**src/rtl/status_define.sv**
```systemverilog
// Shared constants for the Status CPLD drive LED logic: register offsets,
// CTRL bit positions and reset value, drive/group geometry, sweep FSM states
// and the drive-to-SGPIO-source mapping helpers.
package status_define;

  localparam int unsigned NUM_DRV      = 72;
  localparam int unsigned GRP_W        = 12;
  localparam int unsigned CH_W         = 36;
  localparam int unsigned IDX_W        = 7;
  localparam int unsigned NUM_LOC_REGS = 9;

  localparam logic [3:0] ADDR_LOC0      = 4'h0;
  localparam logic [3:0] ADDR_LOC8      = 4'h8;
  localparam logic [3:0] ADDR_CTRL      = 4'h9;
  localparam logic [3:0] ADDR_STATUS    = 4'hA;
  localparam logic [3:0] ADDR_SWEEP_IDX = 4'hB;

  localparam int unsigned CTRL_SWEEP_EN_BIT = 0;
  localparam int unsigned CTRL_ACT_EN_BIT   = 1;
  localparam logic [7:0]  CTRL_RST          = 8'h02;

  typedef enum logic {
    SWEEP_IDLE = 1'b0,
    SWEEP_RUN  = 1'b1
  } sweep_state_e;

  // Bit within the SGPIO channel vector that feeds drive n.
  function automatic int unsigned drv_src_bit(input int unsigned n);
    return ((n / GRP_W) / 2) * GRP_W + (n % GRP_W);
  endfunction

  // Odd groups of 12 drives are fed by SGPIO channel 2.
  function automatic bit drv_on_ch2(input int unsigned n);
    return ((n / GRP_W) % 2) == 1;
  endfunction

endpackage

```
**src/rtl/sgpio_link_wdog.sv**
```systemverilog
// SGPIO link watchdog: a saturating ms counter cleared by each frame strobe.
// Ports: SYSCLK/RESET (sync, active-high), TICK (1 ms pulse),
//        FRAME (frame-complete pulse), LINK_OK (registered, 1 = link alive).
module sgpio_link_wdog #(
  parameter int unsigned WDOG_MS = 100
) (
  input  logic SYSCLK,
  input  logic RESET,
  input  logic TICK,
  input  logic FRAME,
  output logic LINK_OK
);

  localparam int unsigned    CNT_W   = $clog2(WDOG_MS + 1);
  localparam logic [CNT_W-1:0] CNT_MAX = CNT_W'(WDOG_MS);

  logic [CNT_W-1:0] cnt_q, cnt_d;
  logic             link_ok_q;

  // Frame strobe beats a coincident tick; count saturates at the limit.
  always_comb begin
    cnt_d = cnt_q;
    if (FRAME) begin
      cnt_d = '0;
    end else if (TICK && (cnt_q != CNT_MAX)) begin
      cnt_d = cnt_q + CNT_W'(1);
    end
  end

  // LINK_OK is registered from the next count so it tracks cnt_q exactly.
  always_ff @(posedge SYSCLK) begin
    if (RESET) begin
      cnt_q     <= CNT_MAX;
      link_ok_q <= 1'b0;
    end else begin
      cnt_q     <= cnt_d;
      link_ok_q <= (cnt_d < CNT_MAX);
    end
  end

  assign LINK_OK = link_ok_q;

endmodule

```
**src/rtl/drv_led_arb.sv**
```systemverilog
// Per-drive activity LED arbiter. Merges SGPIO activity (gated by per-channel
// link watchdogs), host locate blink and a test sweep into 72 active-low LEDs.
// Ports: SYSCLK/RESET (sync, active-high); ACT_LED1/2 SGPIO activity (active-low);
//        FRAME1/2 frame strobes; REG_WR/REG_RD/REG_ADDR/REG_DIN host register port;
//        REG_DOUT registered read data; DRV_ACT_LED_L registered LED cathodes.
module drv_led_arb
  import status_define::*;
#(
  parameter int unsigned CLK_HZ   = 25_000_000,
  parameter int unsigned WDOG_MS  = 100,
  parameter int unsigned BLINK_MS = 250,
  parameter int unsigned SWEEP_MS = 100
) (
  input  logic               SYSCLK,
  input  logic               RESET,
  input  logic [CH_W-1:0]    ACT_LED1,
  input  logic [CH_W-1:0]    ACT_LED2,
  input  logic               FRAME1,
  input  logic               FRAME2,
  input  logic               REG_WR,
  input  logic               REG_RD,
  input  logic [3:0]         REG_ADDR,
  input  logic [7:0]         REG_DIN,
  output logic [7:0]         REG_DOUT,
  output logic [NUM_DRV-1:0] DRV_ACT_LED_L
);

  localparam int unsigned PRESC_DIV = CLK_HZ / 1000;
  localparam int unsigned PRESC_W   = $clog2(PRESC_DIV + 1);
  localparam int unsigned BLINK_W   = $clog2(BLINK_MS + 1);
  localparam int unsigned SWEEP_W   = $clog2(SWEEP_MS + 1);

  logic [PRESC_W-1:0] presc_q, presc_d;
  logic               tick_c;
  logic [BLINK_W-1:0] blink_cnt_q, blink_cnt_d;
  logic               blink_q, blink_d;
  sweep_state_e       sweep_q;
  logic [IDX_W-1:0]   sweep_idx_q;
  logic [SWEEP_W-1:0] dwell_q;
  logic [NUM_DRV-1:0] loc_q, loc_d;
  logic [1:0]         ctrl_q, ctrl_d;
  logic [7:0]         dout_q, rdata_c;
  logic [NUM_DRV-1:0] led_q, led_d;
  logic               link1_ok, link2_ok;
  logic [NUM_DRV-1:0] src_c, gate_c;
  logic               wr_ctrl_c;

  // 1 ms tick prescaler.
  assign tick_c  = (presc_q == PRESC_W'(PRESC_DIV - 1));
  assign presc_d = tick_c ? '0 : presc_q + PRESC_W'(1);

  // Locate blink phase, toggling every BLINK_MS ticks.
  always_comb begin
    blink_cnt_d = blink_cnt_q;
    blink_d     = blink_q;
    if (tick_c) begin
      if (blink_cnt_q == BLINK_W'(BLINK_MS - 1)) begin
        blink_cnt_d = '0;
        blink_d     = ~blink_q;
      end else begin
        blink_cnt_d = blink_cnt_q + BLINK_W'(1);
      end
    end
  end

  sgpio_link_wdog #(.WDOG_MS(WDOG_MS)) u_wdog1 (
    .SYSCLK (SYSCLK),
    .RESET  (RESET),
    .TICK   (tick_c),
    .FRAME  (FRAME1),
    .LINK_OK(link1_ok)
  );

  sgpio_link_wdog #(.WDOG_MS(WDOG_MS)) u_wdog2 (
    .SYSCLK (SYSCLK),
    .RESET  (RESET),
    .TICK   (tick_c),
    .FRAME  (FRAME2),
    .LINK_OK(link2_ok)
  );

  // Static drive-to-source wiring: each drive picks its channel bit and link.
  for (genvar n = 0; n < NUM_DRV; n++) begin : g_drv
    localparam int unsigned K = drv_src_bit(n);
    if (drv_on_ch2(n)) begin : g_ch2
      assign src_c[n]  = ACT_LED2[K];
      assign gate_c[n] = link2_ok;
    end else begin : g_ch1
      assign src_c[n]  = ACT_LED1[K];
      assign gate_c[n] = link1_ok;
    end
  end

  // Register file write path.
  assign wr_ctrl_c = REG_WR && (REG_ADDR == ADDR_CTRL);

  always_comb begin
    loc_d  = loc_q;
    ctrl_d = ctrl_q;
    if (REG_WR) begin
      for (int r = 0; r < NUM_LOC_REGS; r++) begin
        if (REG_ADDR == 4'(r)) loc_d[r*8 +: 8] = REG_DIN;
      end
      if (REG_ADDR == ADDR_CTRL) ctrl_d = REG_DIN[1:0];
    end
  end

  // Read mux; sampled on REG_RD from pre-write state.
  always_comb begin
    rdata_c = 8'h00;
    for (int r = 0; r < NUM_LOC_REGS; r++) begin
      if (REG_ADDR == 4'(r)) rdata_c = loc_q[r*8 +: 8];
    end
    case (REG_ADDR)
      ADDR_CTRL:      rdata_c = {6'b0, ctrl_q};
      ADDR_STATUS:    rdata_c = {6'b0, link2_ok, link1_ok};
      ADDR_SWEEP_IDX: rdata_c = {1'b0, sweep_idx_q};
      default:        ;
    endcase
  end

  // Per-drive priority: sweep, then locate, then gated activity, else off.
  always_comb begin
    led_d = '1;
    for (int n = 0; n < NUM_DRV; n++) begin
      if (sweep_q == SWEEP_RUN) begin
        led_d[n] = (sweep_idx_q != IDX_W'(n));
      end else if (loc_q[n]) begin
        led_d[n] = ~blink_q;
      end else if (ctrl_q[CTRL_ACT_EN_BIT] && gate_c[n]) begin
        led_d[n] = src_c[n];
      end
    end
  end

  // Sweep FSM: entering RUN restarts at drive 0; leaving RUN holds the index.
  always_ff @(posedge SYSCLK) begin
    if (RESET) begin
      sweep_q     <= SWEEP_IDLE;
      sweep_idx_q <= '0;
      dwell_q     <= '0;
    end else begin
      case (sweep_q)
        SWEEP_IDLE: begin
          if (wr_ctrl_c && REG_DIN[CTRL_SWEEP_EN_BIT]) begin
            sweep_q     <= SWEEP_RUN;
            sweep_idx_q <= '0;
            dwell_q     <= '0;
          end
        end
        SWEEP_RUN: begin
          if (wr_ctrl_c && !REG_DIN[CTRL_SWEEP_EN_BIT]) begin
            sweep_q <= SWEEP_IDLE;
          end else if (tick_c) begin
            if (dwell_q == SWEEP_W'(SWEEP_MS - 1)) begin
              dwell_q     <= '0;
              sweep_idx_q <= (sweep_idx_q == IDX_W'(NUM_DRV - 1)) ? '0
                                                                  : sweep_idx_q + IDX_W'(1);
            end else begin
              dwell_q <= dwell_q + SWEEP_W'(1);
            end
          end
        end
        default: sweep_q <= SWEEP_IDLE;
      endcase
    end
  end

  // Datapath state registers.
  always_ff @(posedge SYSCLK) begin
    if (RESET) begin
      presc_q     <= '0;
      blink_cnt_q <= '0;
      blink_q     <= 1'b0;
      loc_q       <= '0;
      ctrl_q      <= CTRL_RST[1:0];
      dout_q      <= 8'h00;
      led_q       <= '1;
    end else begin
      presc_q     <= presc_d;
      blink_cnt_q <= blink_cnt_d;
      blink_q     <= blink_d;
      loc_q       <= loc_d;
      ctrl_q      <= ctrl_d;
      led_q       <= led_d;
      if (REG_RD) dout_q <= rdata_c;
    end
  end

  assign REG_DOUT      = dout_q;
  assign DRV_ACT_LED_L = led_q;

endmodule

```
**config.mk**
```make
export PLATFORM = asap7
export DESIGN_NAME = drv_led_arb
export DESIGN_NICKNAME = d
export VERILOG_FILES = /design/src/rtl/status_define.sv /design/src/rtl/sgpio_link_wdog.sv /design/src/rtl/drv_led_arb.sv
export SDC_FILE = /design/constraint.sdc
export NUM_CORES = 1
export LEC_CHECK = 0
export BUFFER_PORTS_ARGS = -buffer_cell BUFx2_ASAP7_75t_R
export CORE_MARGIN = 0.5
export CORE_UTILIZATION = 63
export CORNER = WC
export CTS_CLUSTER_SIZE = 24
export DETAILED_ROUTE_END_ITERATION = 10
export PLACE_DENSITY_LB_ADDON = 0.2
export SKIP_LAST_GASP = 1
export SYNTH_ARGS = -nofsm -noshare
export SYNTH_HDL_FRONTEND = slang
export SYNTH_SLANG_ARGS = --single-unit
```
**constraint.sdc**
```tcl
# times in ps, capacitances in fF
create_clock -name SYSCLK -period 1200 [get_ports SYSCLK]
set_input_delay 240 -clock SYSCLK [delete_from_list [all_inputs] [get_ports SYSCLK]]
set_output_delay 240 -clock SYSCLK [all_outputs]
set_load 5 [all_outputs]
```
==> flow_summary.yaml, run 1 <==
detailed_routing:
  drt_first_pass_iters: 4
  routed_wirelength_mm: 3.68
  num_vias: 11462
  wl_per_cell_um: 2.61
  drtIter0Drc: 416
  via_per_inst: 8.13
  drc: 0
  ant_nets: 0
logic_synthesis:
  yosysSeqAreaShare_pct: 39.8
  synthesis.area_sq_um: 153
  ys.warnings.count: 1
  synth-main-ff-cell: "DFFHQNx1"
  synth_top_area_share_pct: 39.8
  postSynthCellCount: 1231
  postSynth.asyncResetShare_pct: 0
  ys_types: 35
  synth_area_per_cell_sq_um: 0.124
  syn_nets: 1321
  ys_ff_latch: 209
  synth_largest_area_cell: "DFFHQNx1"
  synth_area_leaders: "DFFHQNx1, OA22x2, BUFx2"
timing:
  grt_setup_unrepaired: "no"
  fmax_ghz: 1.63
  relSlewSlack_pct: 19.9
  setup_viol: 0
  slew_viol_final: 0
  fin_crit_sh_pct: 51.0
  fin_skew_ps: 13.8
  min_period_ps: 612
  fin_tns_setup_ps: 0
  tightest_slew_ps: 256
  hold_viol_final: 0
cells_and_area:
  stdcell_area_sq_um: 165
  drive_gt1_share_pct: 42.1
  fin_nets: 1369
  multiInputGateArea_sq_um: 72.9
  utilization_pct: 68.8
  fillers: 1289
  regArea_sq_um: 61.0
  area_delta_synth_final_pct: 7.45
  insertedDiodeCount: 0
floorplan:
  die_x_um: 16.6
  core_sq_um: 239
  initial_core_util_pct: 64.0
  fp.dieArea_sq_um: 275
  die_h_um: 16.6
  core.rowCount: 57
  io_pins: 170
global_routing:
  grt_max_degree: 65
  grtUsageTotal_pct: 15.4
  grt_pass1_vias: 9848
  overflow: 0
  grt_pass1_wl_mm: 5.41
setup_path:
  worstSetupStartpoint: "RESET"
  start_kind: "primary input"
  endpoint_kind: "flop"
  worstSetupPathType: "in -> reg"
  r2r-start: "sweep_q$_SDFF_PP0_"
  cp_slowest_cell: "INVx2"
  cp.arrival_ps: 729
  slowest_delay_ps: 122
  crit_chain: "BUFx2 -> INVx2 -> NAND2x1 -> BUFx3 -> OA22x2"
  worstPathMaxFanout: 64
  crit_required_ps: 1317
placed_design:
  gp_congestion: 0.615
  io_buffers: 169
  place_hpwl_mm: 2.69
  dpl_cell_area_sq_um: 158
pwr:
  ir_worst_vdd_mv: 1.44
  power_density_mw_per_mm2: 2150
  p_leak_nw: 2080
clock_network:
  postCtsSetupBuffers: 0
  tritoncts: "done"
  htree_levels: 1
  clock_path_buffers: 3
  clkTransAtPathRegs_ps: 23
  cts_sinks: 209
  cts_buffers: 26
  clockRootBuffer: "BUFx4"
  ctsResizeCount: 0
  postCtsHoldBufs: 0
  clkLatencyLatePin_ps: 145
min_path:
  worstHoldStart: "ctrl_q[0]$_SDFFE_PP0P_"
  min_path_type: "reg -> reg"
outcome:
  status: "finished clean"
run:
  maxCapViolCount: 0
## power breakdown
part / internal (mW) / leakage, nW / switching (mW)
Combinational: 0.0198 / 1350 / 0.0207
Sequential: 0.169 / 597 / 0.00388
Clock: 0.0826 / 126 / 0.0568
## state kept, by name, summed over array words and instances (netlist names)
signal / count
sweep_idx_q: 7
blink_cnt_q: 8
sweep_q: 1
u_wdog1.cnt_q: 7
loc_q: 72
DRV_ACT_LED_L: 72
dwell_q: 7
u_wdog1.LINK_OK: 1
blink_q: 1
REG_DOUT: 8
presc_q: 15
u_wdog2.LINK_OK: 1
u_wdog2.cnt_q: 7
ctrl_q: 2
## logic make-up after synthesis
kind of cell              count (synthesis)  synth area share (%)
and+or+nand+nor                         363                  21.5
buffers and inverters                   337                  12.7
AOI/OAI and AO/OA                       310                  24.8
DFF                                     209                  39.8
xor gates and xnor gates                 12                  1.26
## path summary, 6_finish.rpt
path / end / cells past startpoint / slack (ps)
min reg2reg: ctrl_q[0]$_SDFFE_PP0P_ / 1 / 88
max: DRV_ACT_LED_L[47]$_SDFF_PP1_ / 5 / 588
max reg2reg: dwell_q[3]$_SDFFE_PP0P_ / 5 / 609
min: ctrl_q[0]$_SDFFE_PP0P_ / 1 / 88
## Yosys cell counts, types with 4 or more instances
library cell	count
DFFHQNx1	209
INVx1	184
BUFx2	146
OR3x1	116
NAND2x1	103
OA21x2	92
OA22x2	89
OA211x2	83
AND3x1	32
OR4x1	29
OR2x2	26
AND2x2	15
NOR2x1	14
AO21x1	13
OAI21x1	11
OR5x1	11
XOR2x2	11
AND4x1	10
OA222x2	6
AO221x1	5
BUFx3	4
## cell type report
type | instances | share of cell area [%]
clock buffer | 43 | 4.08
timing repair buffer | 172 | 7.63
tap | 114 | 2.02
clock inverter | 1 | 0.0443
inverter | 185 | 4.94
sequential | 209 | 37.0
multi-input combinational | 685 | 44.3
## worst max-delay path, delay by kind of cell
family          cells  cell delay, ps
buf+inv             3             338
compound gates      1              77
simple gates        1              40
## cell usage in the layout (no fill, tap or decap), types with 2 or more instances in the layout
| master | synthesis | layout |
|---|---|---|
| DFFHQNx1 | 209 | 208 |
| INVx1 | 184 | 183 |
| BUFx2 | 146 | 177 |
| OR3x1 | 116 | 116 |
| NAND2x1 | 103 | 103 |
| OA21x2 | 92 | 92 |
| OA22x2 | 89 | 89 |
| OA211x2 | 83 | 83 |
| AND3x1 | 32 | 32 |
| OR4x1 | 29 | 29 |
| OR2x2 | 26 | 26 |
| BUFx8 | 0 | 23 |
| AND2x2 | 15 | 15 |
| NOR2x1 | 14 | 14 |
| AO21x1 | 13 | 13 |
| OR5x1 | 11 | 11 |
| OAI21x1 | 11 | 11 |
| XOR2x2 | 11 | 11 |
| AND4x1 | 10 | 10 |
| OA222x2 | 6 | 6 |
| BUFx4f | 0 | 6 |
| AO221x1 | 5 | 5 |
| BUFx10 | 0 | 4 |
| AOI211x1 | 3 | 3 |
| AND5x1 | 3 | 3 |
| BUFx4 | 0 | 3 |
| INVx3 | 1 | 2 |
| AOI221x1 | 2 | 2 |
| AND3x2 | 2 | 2 |
| AOI21x1 | 2 | 2 |
## stage by stage
step	power (mW)	hold slack (ps)	instances	setup WS, ps
6_report	0.354	87.6	1409	588
3_5_place_dp	0.220	85.9	1365	453
5_1_grt	0.361	94.5	1409	580
3_3_place_gp	0.219	86.8	1365	453
2_1_floorplan	0.210	82.4	1231	521
4_1_cts	0.354	87.3	1409	601
## metal layers
metal	GRT usage, %	vias up	wire, um
M7	0	-	0
M6	0	0	0
M4	3.93	121	491
M3	29.9	1012	1730
M1	-	4260	-
M2	38.9	6069	1370
M5	2.49	0	90
Power figures use the tool's default switching activity.
==> run 2, diff against run 1 <==
- CORE_UTILIZATION: 63 -> 53
- clock period: 1200 -> 490 ps (I/O delays scaled with it)
==> run 2 against run 1 <==
The run now ends with setup timing unresolved. Critical path depth increased by 3. Sequential power increased by 140%. Routed wire length rose by 7.5%. Flip-flop and latch count unchanged. Hold slack got worse by 58 ps. First-iteration DRC count down 37%. Clock skew shrank 3.0 ps. Cell area is 3.2% higher. Core utilization down 8.9 points. Clock power grew 130%. Clock-buffer cell count increased by 3. Total power up 140%.
==> flow_summary.yaml, run 2 (same netlist as run 1, synthesis figures left out) <==
detailed_routing:
  drtIter0Drc: 262
  dr_wl_m4_um: 515
  drc: 0
  via_per_inst: 7.92
  wl_m3_mm: 1.85
  routed_wirelength_mm: 3.96
  wl_per_cell_um: 2.66
  ant_nets: 0
  drt_first_pass_iters: 4
  num_vias: 11780
  wl_m2_mm: 1.52
cells_and_area:
  layout_common_cells: "BUFx2, DFFHQNx1, INVx1, OR3x1, NAND2x1"
  fin_nets: 1435
  drive_gt1_share_pct: 45.0
  final_common_cell: "BUFx2"
  fin_cells: 1487
  area_delta_synth_final_pct: 10.8
  insertedDiodeCount: 0
min_path:
  min_path_type: "in -> reg"
  hold_depth: 4
timing:
  slew_viol_final: 0
  relSlewSlack_pct: 28.8
  fin_crit_sh_pct: 102
  min_period_ps: 501
  timing.final.ws_setup_ps: -10.8
  grt_setup_unrepaired: "yes"
  fin_skew_ps: 10.8
  hold_viol_final: 0
  tightest_slew_ps: 228
  fmax_ghz: 2.00
  setup_viol: 7
  fin_hold_ws_ps: 30.1
pwr:
  p_leak_nw: 2180
  power_mw: 0.848
  ir_worst_vdd_mv: 2.04
  clkPwrFrac_pct: 37.8
  power_density_mw_per_mm2: 4990
  switching_share_pct: 23.9
  intPower_mw: 0.643
  pwr-share-comb_pct: 12.4
  p_sw_mw: 0.203
  p_seq_share_pct: 49.8
placed_design:
  place_hpwl_mm: 2.86
  dp.cells: 1427
  dp_slack_ps: -18.0
  gp_congestion: 0.608
  io_buffers: 169
setup_path:
  cp.arrival_ps: 618
  r2r_cells: 8
  crit_required_ps: 608
  endpoint_kind: "flop"
  worstSetupPathType: "reg -> reg"
  worstPathMaxFanout: 6
  start_kind: "flop"
global_routing:
  grt_pass1_wl_mm: 5.73
  grtUsageTotal_pct: 14.3
  overflow: 0
  grt_max_degree: 73
  grt_pass1_vias: 10120
outcome:
  status: "finished with violations"
  violations: "setup timing"
floorplan:
  io_pins: 170
  die_h_um: 18.0
  fp.dieArea_sq_um: 324
  die_x_um: 18.0
  core.rowCount: 62
  core_sq_um: 284
  initial_core_util_pct: 54.0
clock_network:
  clkLatencyLatePin_ps: 144
  cts_buffers: 27
  clock_path_buffers: 3
  cts_sinks: 209
  clkTransAtPathRegs_ps: 22
  htree_levels: 1
  tritoncts: "done"
  clockRootBuffer: "BUFx4"
run:
  maxCapViolCount: 0
[run 2: path summary, 6_finish.rpt]
check / start / to / slack, ps
worst max-delay path: presc_q[8]$_SDFF_PP0_ / u_wdog2.cnt_q[4]$_SDFF_PP0_ / -11
worst min-delay path: FRAME1 / u_wdog1.cnt_q[6]$_SDFF_PP1_ / 30
worst max register to register: presc_q[8]$_SDFF_PP0_ / u_wdog2.cnt_q[4]$_SDFF_PP0_ / -11
worst min register to register: ctrl_q[0]$_SDFFE_PP0P_ / ctrl_q[0]$_SDFFE_PP0P_ / 88
[run 2: area by class of cell]
cell class | instances | area [sq um]
fillers | 1522 | 114
multi-input cells | 685 | 72.9
flip-flops and latches | 209 | 61.0
repair buffers | 237 | 17.9
inverters | 185 | 8.16
clock buffers | 46 | 6.20
well taps | 124 | 3.62
clock inverters | 1 | 0.102
[run 2: worst max-delay path, cell delays in order (launching register included)]
cell and delay [ps]:
DFFHQNx1 81, OR2x2 46, OR5x1 93, BUFx6f 39, OR4x1 64, BUFx3 39, OR3x1 53, NAND2x1 19
AND3x1 40
[run 2: metal layers]
metal | share of wire (%) | track usage [%] | vias up
M1 | - | - | 4394
M2 | 38 | 36.3 | 6264
M3 | 47 | 27.9 | 999
M4 | 13 | 3.46 | 123
M5 | 1.9 | 2.09 | 0
M6 | 0 | 0 | 0
M7 | 0 | 0 | -
[run 2: power by group through the flow]
| stage | sequential (mW) | combinational, mW | clock (mW) |
|---|---|---|---|
| 2_1_floorplan | 0.433 | 0.0799 | 0 |
| 3_3_place_gp | 0.435 | 0.103 | 0 |
| 3_5_place_dp | 0.435 | 0.103 | 0 |
| 4_1_cts | 0.422 | 0.104 | 0.320 |
| 5_1_grt | 0.423 | 0.109 | 0.335 |
| 6_report | 0.423 | 0.105 | 0.320 |
[run 2: timing repair]
item / 4_1_cts / 5_1_grt
setup buffers: 2 / 9
hold buffers: 0 / 2
setup endpoints to repair: 7 / 12
pin swaps: 2 / 9
hold endpoints to repair: 0 / 3
resized for setup: 0 / 3
[run 2: per-stage QoR]
| step | utilization, % | TNS, ps | cell area (sq um) |
|---|---|---|---|
| 5_1_grt | 59.8 | -132 | 170 |
| 6_report | 59.8 | -38.2 | 170 |
| 4_1_cts | 59.5 | -26.9 | 169 |
| 3_5_place_dp | 57.2 | -49.8 | 162 |
| 2_1_floorplan | - | -150 | 153 |
| 3_3_place_gp | 57.2 | -25.6 | 162 |
